`src/rtl/hamming_scrub_ctrl_if.sv`:
```
// Datapath-facing signals of the scrub sequencer: counter enable out, capture/check status back in.
interface hamming_scrub_ctrl_if #(
    parameter int unsigned PARITY_BITS = 12
);
    logic                   cnt_enable;
    logic                   busy;
    logic                   error_detected;
    logic [PARITY_BITS-1:0] syndrome;

    modport master (
        output cnt_enable,
        input  busy,
        input  error_detected,
        input  syndrome
    );

    modport slave (
        input  cnt_enable,
        output busy,
        output error_detected,
        output syndrome
    );
endinterface

```
`src/rtl/hamming_scrub_ctrl.sv`:
```
// Periodic scrub sequencer for the Hamming-protected counter: freezes the counter for parity
// capture/check, holds it while the correction loads back, and keeps error statistics.
module hamming_scrub_ctrl #(
    parameter int unsigned WIDTH        = 16,
    parameter int unsigned BLOCKS       = WIDTH / 4,
    parameter int unsigned PARITY_BITS  = BLOCKS * 3,
    parameter int unsigned PERIOD_W     = 16,
    parameter int unsigned CORR_HOLD    = 2,
    parameter int unsigned BUSY_TIMEOUT = 8,
    parameter int unsigned ERRCNT_W     = 8
) (
    input  logic                        clk,
    input  logic                        reset,
    input  logic                        run,
    input  logic [PERIOD_W-1:0]         scrub_period,
    input  logic                        force_scrub,
    input  logic                        clr_stats,
    hamming_scrub_ctrl_if.master        dp,
    output logic                        scrub_active,
    output logic                        scrub_done,
    output logic                        err_flag,
    output logic [ERRCNT_W-1:0]         err_count,
    output logic [BLOCKS-1:0]           blk_err_mask,
    output logic                        timeout_err
);

    localparam int unsigned HOLD_MAX = (BUSY_TIMEOUT > CORR_HOLD) ? BUSY_TIMEOUT : CORR_HOLD;
    localparam int unsigned HOLD_W   = $clog2(HOLD_MAX + 1);

    typedef enum logic [2:0] {
        StIdle,
        StRun,
        StFreeze,
        StWaitBusy,
        StCheck,
        StCorrect,
        StResume
    } state_e;

    state_e                state_q, state_d;
    logic [PERIOD_W-1:0]   period_cnt_q, period_cnt_d;
    logic [HOLD_W-1:0]     hold_cnt_q, hold_cnt_d;
    logic [ERRCNT_W-1:0]   err_count_q, err_count_d;
    logic [BLOCKS-1:0]     blk_err_mask_q, blk_err_mask_d;
    logic                  timeout_err_q, timeout_err_d;
    logic                  err_flag_q, err_flag_d;
    logic [BLOCKS-1:0]     syn_mask;
    logic                  period_hit;

    always_comb begin
        syn_mask = '0;
        for (int unsigned b = 0; b < BLOCKS; b++) begin
            syn_mask[b] = |dp.syndrome[b*3 +: 3];
        end
    end

    // A new scrub_period only matters when the running count equals it minus one.
    assign period_hit = (scrub_period != '0) &&
                        (period_cnt_q == (scrub_period - PERIOD_W'(1)));

    always_comb begin
        state_d        = state_q;
        period_cnt_d   = period_cnt_q;
        hold_cnt_d     = hold_cnt_q;
        err_count_d    = err_count_q;
        blk_err_mask_d = blk_err_mask_q;
        timeout_err_d  = timeout_err_q;
        err_flag_d     = 1'b0;

        unique case (state_q)
            StIdle: begin
                if (run) begin
                    state_d = StRun;
                end
            end
            StRun: begin
                period_cnt_d = period_cnt_q + PERIOD_W'(1);
                if (!run) begin
                    state_d      = StIdle;
                    period_cnt_d = '0;
                end else if (force_scrub || period_hit) begin
                    state_d      = StFreeze;
                    period_cnt_d = '0;
                end
            end
            StFreeze: begin
                state_d    = StWaitBusy;
                hold_cnt_d = '0;
            end
            StWaitBusy: begin
                if (dp.busy) begin
                    state_d = StCheck;
                end else if (hold_cnt_q == HOLD_W'(BUSY_TIMEOUT - 1)) begin
                    timeout_err_d = 1'b1;
                    state_d       = StResume;
                end else begin
                    hold_cnt_d = hold_cnt_q + HOLD_W'(1);
                end
            end
            StCheck: begin
                if (dp.error_detected) begin
                    blk_err_mask_d = syn_mask;
                    err_flag_d     = 1'b1;
                    if (err_count_q != '1) begin
                        err_count_d = err_count_q + ERRCNT_W'(1);
                    end
                    hold_cnt_d = '0;
                    state_d    = StCorrect;
                end else begin
                    state_d = StResume;
                end
            end
            StCorrect: begin
                if (hold_cnt_q == HOLD_W'(CORR_HOLD - 1)) begin
                    state_d = StResume;
                end else begin
                    hold_cnt_d = hold_cnt_q + HOLD_W'(1);
                end
            end
            StResume: begin
                state_d = run ? StRun : StIdle;
            end
            default: begin
                state_d = StIdle;
            end
        endcase

        if (clr_stats) begin
            err_count_d    = '0;
            timeout_err_d  = 1'b0;
            blk_err_mask_d = '0;
        end
    end

    always_ff @(posedge clk or negedge reset) begin
        if (!reset) begin
            state_q        <= StIdle;
            period_cnt_q   <= '0;
            hold_cnt_q     <= '0;
            err_count_q    <= '0;
            blk_err_mask_q <= '0;
            timeout_err_q  <= 1'b0;
            err_flag_q     <= 1'b0;
        end else begin
            state_q        <= state_d;
            period_cnt_q   <= period_cnt_d;
            hold_cnt_q     <= hold_cnt_d;
            err_count_q    <= err_count_d;
            blk_err_mask_q <= blk_err_mask_d;
            timeout_err_q  <= timeout_err_d;
            err_flag_q     <= err_flag_d;
        end
    end

    // Decoded from the state register so the datapath sees a clean, glitch-free enable.
    assign dp.cnt_enable  = (state_q == StRun);
    assign scrub_active   = (state_q == StFreeze) || (state_q == StWaitBusy) ||
                            (state_q == StCheck)  || (state_q == StCorrect);
    assign scrub_done     = (state_q == StResume);
    assign err_flag       = err_flag_q;
    assign err_count      = err_count_q;
    assign blk_err_mask   = blk_err_mask_q;
    assign timeout_err    = timeout_err_q;

endmodule

```
`src/flat_wrapper.sv`:
```
// flat-port wrapper written by rule: the top's interface ports become plain ports
module hamming_scrub_ctrl_flat 
#(
    parameter int unsigned WIDTH        = 16,
    parameter int unsigned BLOCKS       = WIDTH / 4,
    parameter int unsigned PARITY_BITS  = BLOCKS * 3,
    parameter int unsigned PERIOD_W     = 16,
    parameter int unsigned CORR_HOLD    = 2,
    parameter int unsigned BUSY_TIMEOUT = 8,
    parameter int unsigned ERRCNT_W     = 8
)
  (clk, reset, run, scrub_period, force_scrub, clr_stats, scrub_active, scrub_done, err_flag, err_count, blk_err_mask, timeout_err, dp_cnt_enable, dp_busy, dp_error_detected, dp_syndrome);
  hamming_scrub_ctrl_if #(.PARITY_BITS(PARITY_BITS)) dp_i ();
  input  logic clk;
  input  logic reset;
  input  logic run;
  input  logic [PERIOD_W-1:0] scrub_period;
  input  logic force_scrub;
  input  logic clr_stats;
  output logic scrub_active;
  output logic scrub_done;
  output logic err_flag;
  output logic [ERRCNT_W-1:0] err_count;
  output logic [BLOCKS-1:0] blk_err_mask;
  output logic timeout_err;
  output wire logic [$bits(dp_i.cnt_enable)-1:0] dp_cnt_enable;
  input wire logic [$bits(dp_i.busy)-1:0] dp_busy;
  input wire logic [$bits(dp_i.error_detected)-1:0] dp_error_detected;
  input wire logic [$bits(dp_i.syndrome)-1:0] dp_syndrome;
  assign dp_cnt_enable = dp_i.cnt_enable;
  assign dp_i.busy = dp_busy;
  assign dp_i.error_detected = dp_error_detected;
  assign dp_i.syndrome = dp_syndrome;
  hamming_scrub_ctrl #(.WIDTH(WIDTH), .BLOCKS(BLOCKS), .PARITY_BITS(PARITY_BITS), .PERIOD_W(PERIOD_W), .CORR_HOLD(CORR_HOLD), .BUSY_TIMEOUT(BUSY_TIMEOUT), .ERRCNT_W(ERRCNT_W)) u_core (.clk(clk), .reset(reset), .run(run), .scrub_period(scrub_period), .force_scrub(force_scrub), .clr_stats(clr_stats), .dp(dp_i), .scrub_active(scrub_active), .scrub_done(scrub_done), .err_flag(err_flag), .err_count(err_count), .blk_err_mask(blk_err_mask), .timeout_err(timeout_err));
endmodule
```
`config.mk`:
```
export PLATFORM = asap7
export DESIGN_NAME = hamming_scrub_ctrl_flat
export DESIGN_NICKNAME = d
export VERILOG_FILES = /design/src/rtl/hamming_scrub_ctrl_if.sv /design/src/rtl/hamming_scrub_ctrl.sv /design/src/flat_wrapper.sv
export SDC_FILE = /design/constraint.sdc
export NUM_CORES = 1
export LEC_CHECK = 0
export ABC_AREA = 1
export BUFFER_PORTS_ARGS = -buffer_cell BUFx2_ASAP7_75t_R
export CAP_MARGIN = 20
export CORE_MARGIN = 1
export CORE_UTILIZATION = 35
export CORNER = WC
export CTS_CLUSTER_SIZE = 40
export DETAILED_ROUTE_END_ITERATION = 8
export PLACE_DENSITY = 0.54
export SETUP_SLACK_MARGIN = 2.0
export SYNTH_ARGS = -nofsm -noshare
export SYNTH_HDL_FRONTEND = slang
export SYNTH_SLANG_ARGS = --single-unit
```
`constraint.sdc`:
```
# times in ps, capacitances in fF
create_clock -name clk -period 629 [get_ports clk]
set_input_delay 125.8 -clock clk [delete_from_list [all_inputs] [get_ports clk]]
set_output_delay 125.8 -clock clk [all_outputs]
set_load 0.5 [all_outputs]
```
## Yosys cells after proc, flatten, opt, wreduce, memory -nomap -nowiden

Cells that the tools add are included.

- Bits in registers: 37
- Input bits: 35
- Output and inout bits: 17
- Word-level logic and storage cells: 81

- Add/sub/neg operators: 4
- Eq/ne operators: 19
- Multiplexer cells: 29
- Reductions and logical operators: 22

Operators by type and width:

| operator | count |
|---|---|
| two-way mux 16 bit | 2 |
| two-way mux 8 bit | 4 |
| two-way mux 4 bit | 7 |
| case mux 3 bit (7 select lines) | 1 |
| two-way mux 3 bit | 6 |
| adder 16 x 1 -> 16 bit, second input constant | 1 |
| == test 16 bit | 1 |
| case mux 4 bit (4 select lines) | 1 |
| nonzero test 16 bit | 1 |
| subtractor 16 x 1 -> 16 bit, second input constant | 1 |
| != test 2 bit, second input constant | 6 |
| OR reduction 3 bit | 4 |
| nonzero test 2 bit | 5 |
| == test 3 bit, second input constant | 3 |
| adder 8 x 1 -> 8 bit, second input constant | 1 |
| != test 8 bit, second input constant | 1 |
| two-way mux 1 bit | 7 |
| == test 3 x 2 -> 1 bit, second input constant | 2 |
| != test 3 x 2 -> 1 bit, second input constant | 2 |
| AND reduction 3 bit | 2 |
| AND reduction 5 bit | 1 |
| adder 4 x 1 -> 4 bit, second input constant | 1 |
| == test 4 x 1 -> 1 bit, second input constant | 1 |
| == test 4 x 3 -> 1 bit, second input constant | 1 |
| 9 further kinds | 12 |

## Logic depth before layout (Yosys ltp)

Gate-level depths: netlist of run 1.

- Depth in word-level cells: 7
- Gate-level depth with buffers: 13
- Depth with buffers taken out: 12

## Worst setup path after synthesis of run 1

Ideal clock, no wire load.

- Path type: input port to flip-flop
- Start: input port scrub_period[0]
- End: register u_core.period_cnt_q[10]
- Library setup time: 40.5 ps
- Data arrival time: 514.5 ps
- Required time: 588.5 ps
- Setup slack: 74.0 ps
- Stages on the path: 13
- Buffers on the path: 2
- Path through: BUFx6f NOR2x2 NAND2x2 NOR2x2 NAND2x2 NOR2x1 NAND2x1 XOR2x2 NOR2x1 NAND2x1 OAI21x1 BUFx6f OAI22x1

- Cells in the longest elaborated chain, start to end: 6
- Elaborated cells on any way between the ends: 7
- Those cells by class: 1 x add/sub; 1 x eq/ne; 2 x mux; 3 x reduce/logical

Ends and longest elaborated chain:

| what | RTL line | RTL |
|---|---|---|
| start, declared | flat_wrapper.sv:17 | `input logic [PERIOD_W-1:0] scrub_period;` |
| subtractor 16 x 1 -> 16 bit | hamming_scrub_ctrl.sv:59 | `(period_cnt_q == (scrub_period - PERIOD_W'(1)));` |
| == test 16 bit | hamming_scrub_ctrl.sv:59 |  |
| logical AND 1 bit (*) | hamming_scrub_ctrl.sv:58 | `assign period_hit = (scrub_period != '0) &&` |
| logical OR 1 bit (*) | hamming_scrub_ctrl.sv:81 | `end else if (force_scrub \|\| period_hit) begin` |
| two-way mux 16 bit (*) | hamming_scrub_ctrl.sv:81 |  |
| two-way mux 16 bit (*) | hamming_scrub_ctrl.sv:78 | `if (!run) begin` |
| end signal, assigned | hamming_scrub_ctrl.sv:146 | `period_cnt_q <= period_cnt_d;` |
| end, declared | hamming_scrub_ctrl.sv:41 | `logic [PERIOD_W-1:0] period_cnt_q, period_cnt_d;` |

Every way passes the cells marked *; elsewhere a longest branch is shown, timed or not.
A chain may end at the register's enable or synchronous reset.

## Worst setup path in the final report of run 1

- Start: register u_core.state_q[2]
- End: output port dp_cnt_enable

- Cells in the longest elaborated chain, start to end: 1

Ends and longest elaborated chain:

| what | RTL line | RTL |
|---|---|---|
| start, declared | hamming_scrub_ctrl.sv:40 | `state_e state_q, state_d;` |
| start signal, assigned | hamming_scrub_ctrl.sv:137 | `state_q <= StIdle;` |
| start signal, assigned | hamming_scrub_ctrl.sv:145 | `state_q <= state_d;` |
| == test 3 x 1 -> 1 bit | hamming_scrub_ctrl.sv:156 | `assign dp.cnt_enable = (state_q == StRun);` |
| end, declared | flat_wrapper.sv:26 | `output wire logic [$bits(dp_i.cnt_enable)-1:0] dp_cnt_enable;` |

Every way passes these cells.

==> qor.csv, run 1 <==
stage;metric;value;unit
synthesis;Cells after Synth;343;
pwr;switching part of the total;43.5;%
cts;Clock transition at path regs;36;ps
global_route;first-pass GRT wire length;1.29;mm
cts;Post-CTS Setup Repair Bufs;0;
timing;Max-slew headroom;52.6;%
pwr;Comb pwr share;50.5;%
timing;period utilization;88.1;%
global_route;vias in the first global route;2832;
timing;Max Fclk;1800;MHz
global_route;gr ovfl total;0;
floorplanning;Die Ht;13.2;um
drt;M3 wire len;387;um
global_route;Total GRT Usage;5.60;%
worst_setup_path;arrival time at the worst endpoint;429;ps
final_layout;Total Nets Final;464;
cts;CTS Buffer Depth;2;
pwr;power share of the sequential group;30.8;%
cts;root buf cell;BUFx4;
floorplanning;starting density of the core;35.7;%
min_path;Hold Crit Class;in -> async;
synthesis;synthesized cell area;43.9;sq um
synthesis;Synth Area per Inst;0.128;sq um
pwr;Leakage;503;nW
placement;placed insts;504;
timing;setup violators final;0;
worst_setup_path;worst-path cell chain;NAND2x1 -> NOR2x1 -> BUFx2 -> BUFx2;
final_layout;antenna cell count;0;
pwr;Clock Power Share;18.6;%
final_layout;share of cells above drive strength 1;27.5;%
pwr;Pwr Density;3620;mW/mm^2
worst_setup_path;crit path kind;reg -> out;
drt;M4 WL post-DR;53;um
synthesis;cell accounting for the most synthesized area;DFFASRHQNx1;
timing;RSZ-0062 raised after global routing;no;
global_route;largest net degree at the start of global routing;23;
cts;CTS HTree Levels;2;
drt;mean routed wirelength per cell;1.54;um
drt;Avg Vias per Cell;5.80;
worst_setup_path;Reg2Reg Setup Slack;114;ps
synthesis;most common cell in the netlist;INVx1;
timing;Worst Max-Slew Pin Slew;152;ps
worst_setup_path;worst flop-to-flop path startpoint;u_core.period_cnt_q[1];
cts;Clock Latency Late Sink;80;ps
worst_setup_path;worst r2r path cells;9;
synthesis;total number of yosys warnings;1;
run;Max Cap Viol;0;
run_status;status;finished, final reports clean;
worst_setup_path;Critical Path RT;503;ps
pwr;peak supply drop;1.36;mV
worst_setup_path;Buffers & Inverters on Critical Path;2;
drt;Post-DRT Antenna Nets;0;
worst_setup_path;Worst R2R End;u_core.period_cnt_q[14];
timing;max-slew violations;0;
worst_setup_path;critical path's top delay family;flip-flops;
floorplanning;DIE AREA;174;sq um
cts;post-cts hold buffer count;0;
worst_setup_path;Critical Path Slowest Stage Cell;DFFASRHQNx1;
pwr;final total power;187;uW
placement;Port Buffers;51;
timing;hold slack;63.1;ps
synthesis;area share of the largest cell type after synthesis;31.9;%
synthesis;ys async rst share;100;%
worst_setup_path;launch point of the worst path;u_core.state_q[2];
synthesis;Area contributors post-synth;DFFASRHQNx1 32%, XOR2x2 7.7%, NOR2x1 7.6%, NAND2x1 7.2%, INVx1 6.7%;
cts;CTS Buf Count;5;
worst_setup_path;most frequent CP cell;BUFx2;
timing;minimum clock period;554;ps
drt;via count;2966;
floorplanning;core area;123;sq um
floorplanning;I/O pin total;52;
worst_setup_path;CP peak stage delay;142;ps
worst_setup_path;CP Max Fanout;14;
drt;drt first pass iters;4;
final_layout;non-filler cells, final;511;
floorplanning;die width;13.2;um
timing;final-report hold violation count;0;
timing;Post-Route Setup TNS;0;ps
placement;Placer Congestion;0.509;
drt;DRC;0;
drt;initial drt markers;39;
worst_setup_path;Levels on crit path;4;
synthesis;Synth top cells by count;67 x INVx1, 38 x NOR2x1, 37 x DFFASRHQNx1;
timing;Final Skew;5.83;ps
synthesis;distinct cell type count after synthesis;28;
worst_setup_path;Worst setup EP type;output port;
synthesis;sequential-to-total area share from yosys stat;31.9;%
final_layout;synthesis-to-finish area growth;17.6;%
cts;CTS tree;built;
worst_setup_path;CP Launch Type;flop;
synthesis;number of synthesized register bits;37;
pwr;Psw;81.3;uW
cts;Post-CTS Resized;0;
final_layout;sequential cell area;14.0;sq um
placement;hpwl dp;647;um
final_layout;Fillers;686;
cts;clock sink total;37;
pwr;Int Pwr;105;uW
floorplanning;Row Count;41;
final_layout;Multi-input gate area;25.8;sq um
worst_setup_path;CP endpoint;dp_cnt_enable;
drt;wirelength, routed;787;um
synthesis;ys flop type;DFFASRHQNx1;
drt;M2 wire length;317;um
## flip-flops by register name, summed over array words and instances, names as in the netlist
signal,flops
u_core.timeout_err,1
u_core.state_q,3
u_core.err_flag,1
u_core.err_count,8
u_core.hold_cnt_q,4
u_core.period_cnt_q,16
u_core.blk_err_mask,4
## stage by stage
step	setup slack, ps	utilization (%)	instance area (sq um)
6_report	74.5	42.0	51.7
5_1_grt	54.9	42.0	51.7
4_1_cts	69.7	42.0	51.7
3_5_place_dp	24.6	41.3	50.9
3_3_place_gp	31.3	41.3	50.9
2_1_floorplan	74.0	-	45.5
## layout make-up
class / instances / area share [%]
multi-input combinational: 225 / 49.9
sequential: 37 / 27.1
timing repair buffer: 55 / 7.90
inverter: 68 / 5.78
tap: 82 / 4.63
tie: 37 / 3.13
clock buffer: 6 / 1.38
clock inverter: 1 / 0.141
## logic make-up after synthesis
family | after synthesis | share of synthesized area, %
AO/OA/AOI/OAI | 67 | 18.4
XOR/XNOR | 30 | 11.0
buffers and inverters | 80 | 9.29
flip-flops | 37 | 31.9
other | 1 | 0.0996
AND/OR/NAND/NOR | 128 | 29.4
## placed cells by master, fill, tap and decap left out, drive strengths merged
cell / synthesis / routed
AO22: 6 / 6
NAND2: 39 / 39
OAI22: 13 / 13
AND2: 10 / 10
BUF: 12 / 61
AOI21: 13 / 13
AO32: 2 / 2
OR4: 2 / 2
TIEHI: 1 / 37
XNOR2: 9 / 9
DFFASRHQN: 37 / 37
NOR3: 7 / 7
OAI21: 17 / 17
AND4: 1 / 1
AOI211: 1 / 1
OA21: 7 / 7
NAND3: 11 / 11
AND3: 9 / 9
AO21: 6 / 6
XOR2: 21 / 21
OA211: 2 / 2
OR3: 8 / 8
NOR2: 41 / 41
INV: 68 / 69
## worst min-delay path by stage
stage / startpoint / endpoint / slack, ps / cells after the start
floorplan: u_core.err_count[1] / u_core.err_count[1] / 88 / 1
global placement: u_core.err_count[1] / u_core.err_count[1] / 92 / 1
detailed placement: u_core.hold_cnt_q[1] / u_core.hold_cnt_q[1] / 92 / 1
CTS: reset / u_core.err_count[6] / 65 / 1
global route: reset / u_core.err_count[6] / 65 / 1
finish: reset / u_core.blk_err_mask[1] / 63 / 1
## metal layers
layer  GRT usage (%)  up-vias  share of wire (%)
M6                 0        0                  0
M7                 0        -                  0
M1                 -     1215                  -
M5              1.64        0                3.7
M3              11.3      117                 49
M4              1.74       27                6.7
M2              12.7     1607                 40
## power groups by stage
stage | registers, mW | logic [mW] | clock network [mW]
4_1_cts | 0.0578 | 0.0954 | 0.0358
3_5_place_dp | 0.0588 | 0.0952 | 0
3_3_place_gp | 0.0587 | 0.0947 | 0
5_1_grt | 0.0585 | 0.100 | 0.0375
6_report | 0.0577 | 0.0945 | 0.0349
2_1_floorplan | 0.0537 | 0.0833 | 0
Power figures use the tool's default switching activity.
==> inputs of run 2 (changes only) <==
RECOVER_POWER = 100   (was unset)
==> run 2 against run 1 <==
  * Highest routed layer unchanged
  * Flip-flop and latch count did not move
  * Die area did not move
  * Cell count did not move
  * Worst setup slack got worse by 20 ps
  * Sequential power barely moved
  * Routed wire length did not move
  * Combinational power barely moved
  * Hold slack did not move
  * Critical path type is now in -> reg
==> qor.csv, run 2 (synthesized netlist as in run 1, its figures left out) <==
stage;metric;value;unit
floorplanning;DIE AREA;174;sq um
placement;Post-DP Area;50.9;sq um
final_layout;antenna cell count;0;
drt;DRC;0;
floorplanning;Die Ht;13.2;um
final_layout;max reg flops;16;
worst_setup_path;Critical Path RT;678;ps
drt;wirelength, routed;787;um
cts;root buf cell;BUFx4;
worst_setup_path;arrival time at the worst endpoint;623;ps
timing;post-route worst setup slack;55.0;ps
timing;period utilization;91.3;%
worst_setup_path;Worst setup EP type;flop;
timing;Worst Max-Slew Pin Slew;152;ps
cts;clock sink total;37;
worst_setup_path;crit path kind;in -> reg;
placement;Placer Congestion;0.509;
final_layout;non-filler cells, final;511;
timing;hold slack;63.1;ps
timing;minimum clock period;574;ps
cts;Post-CTS Setup Repair Bufs;0;
final_layout;commonest non-fill, non-tap cells in the layout;68 x INVx1, 54 x BUFx2, 40 x NOR2x1;
global_route;gr ovfl total;0;
cts;Clock Latency Late Sink;80;ps
drt;initial drt markers;39;
floorplanning;core area;123;sq um
cts;post-cts hold buffer count;0;
global_route;vias in the first global route;2832;
placement;hpwl dp;647;um
cts;Post-CTS Resized;0;
drt;mean routed wirelength per cell;1.54;um
floorplanning;Row Count;41;
pwr;Pwr Density;3630;mW/mm^2
placement;placed insts;504;
pwr;peak supply drop;1.36;mV
floorplanning;starting density of the core;35.7;%
worst_setup_path;Reg2Reg Setup Slack;114;ps
run;Max Cap Viol;0;
drt;drt first pass iters;4;
min_path;Hold Crit Class;in -> async;
final_layout;largest register by flop count;u_core.period_cnt_q;
timing;setup violators final;0;
pwr;Leakage;500;nW
timing;Final Skew;5.83;ps
drt;Avg Vias per Cell;5.80;
worst_setup_path;CP Max Fanout;16;
timing;RSZ-0062 raised after global routing;no;
drt;Post-DRT Antenna Nets;0;
pwr;final total power;187;uW
cts;CTS Buf Count;5;
global_route;first-pass GRT wire length;1.29;mm
floorplanning;die width;13.2;um
cts;CTS HTree Levels;2;
run_status;status;finished, final reports clean;
drt;via count;2964;
placement;Port Buffers;51;
worst_setup_path;CP Launch Type;primary input;
global_route;largest net degree at the start of global routing;23;
cts;CTS tree;built;
final_layout;Total Nets Final;464;
timing;max-slew violations;0;
final_layout;most common cell after layout, fill and taps aside;INVx1;
timing;Post-Route Setup TNS;0;ps
timing;Max-slew headroom;52.6;%
timing;Max Fclk;1740;MHz
timing;final-report hold violation count;0;
final_layout;share of cells above drive strength 1;26.8;%
final_layout;Post-Layout Inst Area;51.5;sq um
global_route;Total GRT Usage;5.60;%
final_layout;Core Util, Final;41.9;%
final_layout;synthesis-to-finish area growth;17.3;%
floorplanning;I/O pin total;52;
cts;Clock transition at path regs;36;ps
cts;CTS Buffer Depth;2;
placement;Post-Place Setup Slack;24.6;ps
final_layout;Fillers;688;
## run 2: cell count changes in the layout (fill, tap and decap cells not counted)
cell    previous run  this run
INVx2              1         0
NOR2x1            38        40
NOR2x2             3         1
INVx1             67        68
## run 2: layout make-up
type,count,area [sq um],share of cell area (%)
clock buffer,6,0.714,1.39
clock inverter,1,0.0729,0.141
inverter,68,2.97,5.77
multi-input combinational,225,25.7,49.8
sequential,37,14.0,27.2
tap,82,2.39,4.64
tie,37,1.62,3.14
timing repair buffer,55,4.08,7.92
## run 2: per-layer routing
layer	vias to the layer above	wire length (um)	track usage [%]
M1	1215	-	-
M2	1606	319	12.7
M3	116	386	11.3
M4	27	52	1.74
M5	0	29	1.64
M6	0	0	0
M7	-	0	0
## run 2: critical path: stages
cell and delay [ps]:
BUFx2 35, NOR2x1 49, NAND2x2 46, NOR2x1 62, NAND2x2 50, INVx1 32
OAI21x1 32, INVx1 24, NOR3x1 24, NAND3x1 20, OAI21x1 24, BUFx6f 43
NAND2x1 28, OAI21x1 21
## run 2: path summary, 6_finish.rpt
path / depth (start not counted) / startpoint / to
hold reg to reg: 1 / u_core.err_count[1] / u_core.err_count[1]
min in group clk: 2 / clr_stats / u_core.err_count[3]
max in group asynchronous: 2 / reset / u_core.period_cnt_q[7]
setup reg to reg: 9 / u_core.period_cnt_q[1] / u_core.period_cnt_q[14]
setup / recovery: 14 / scrub_period[0] / u_core.state_q[2]
hold / removal: 1 / reset / u_core.blk_err_mask[1]
## run 2: power by group
part,switching (mW),internal (mW)
registers,0.0104,0.0472
logic,0.0529,0.0410
clock network,0.0179,0.0170
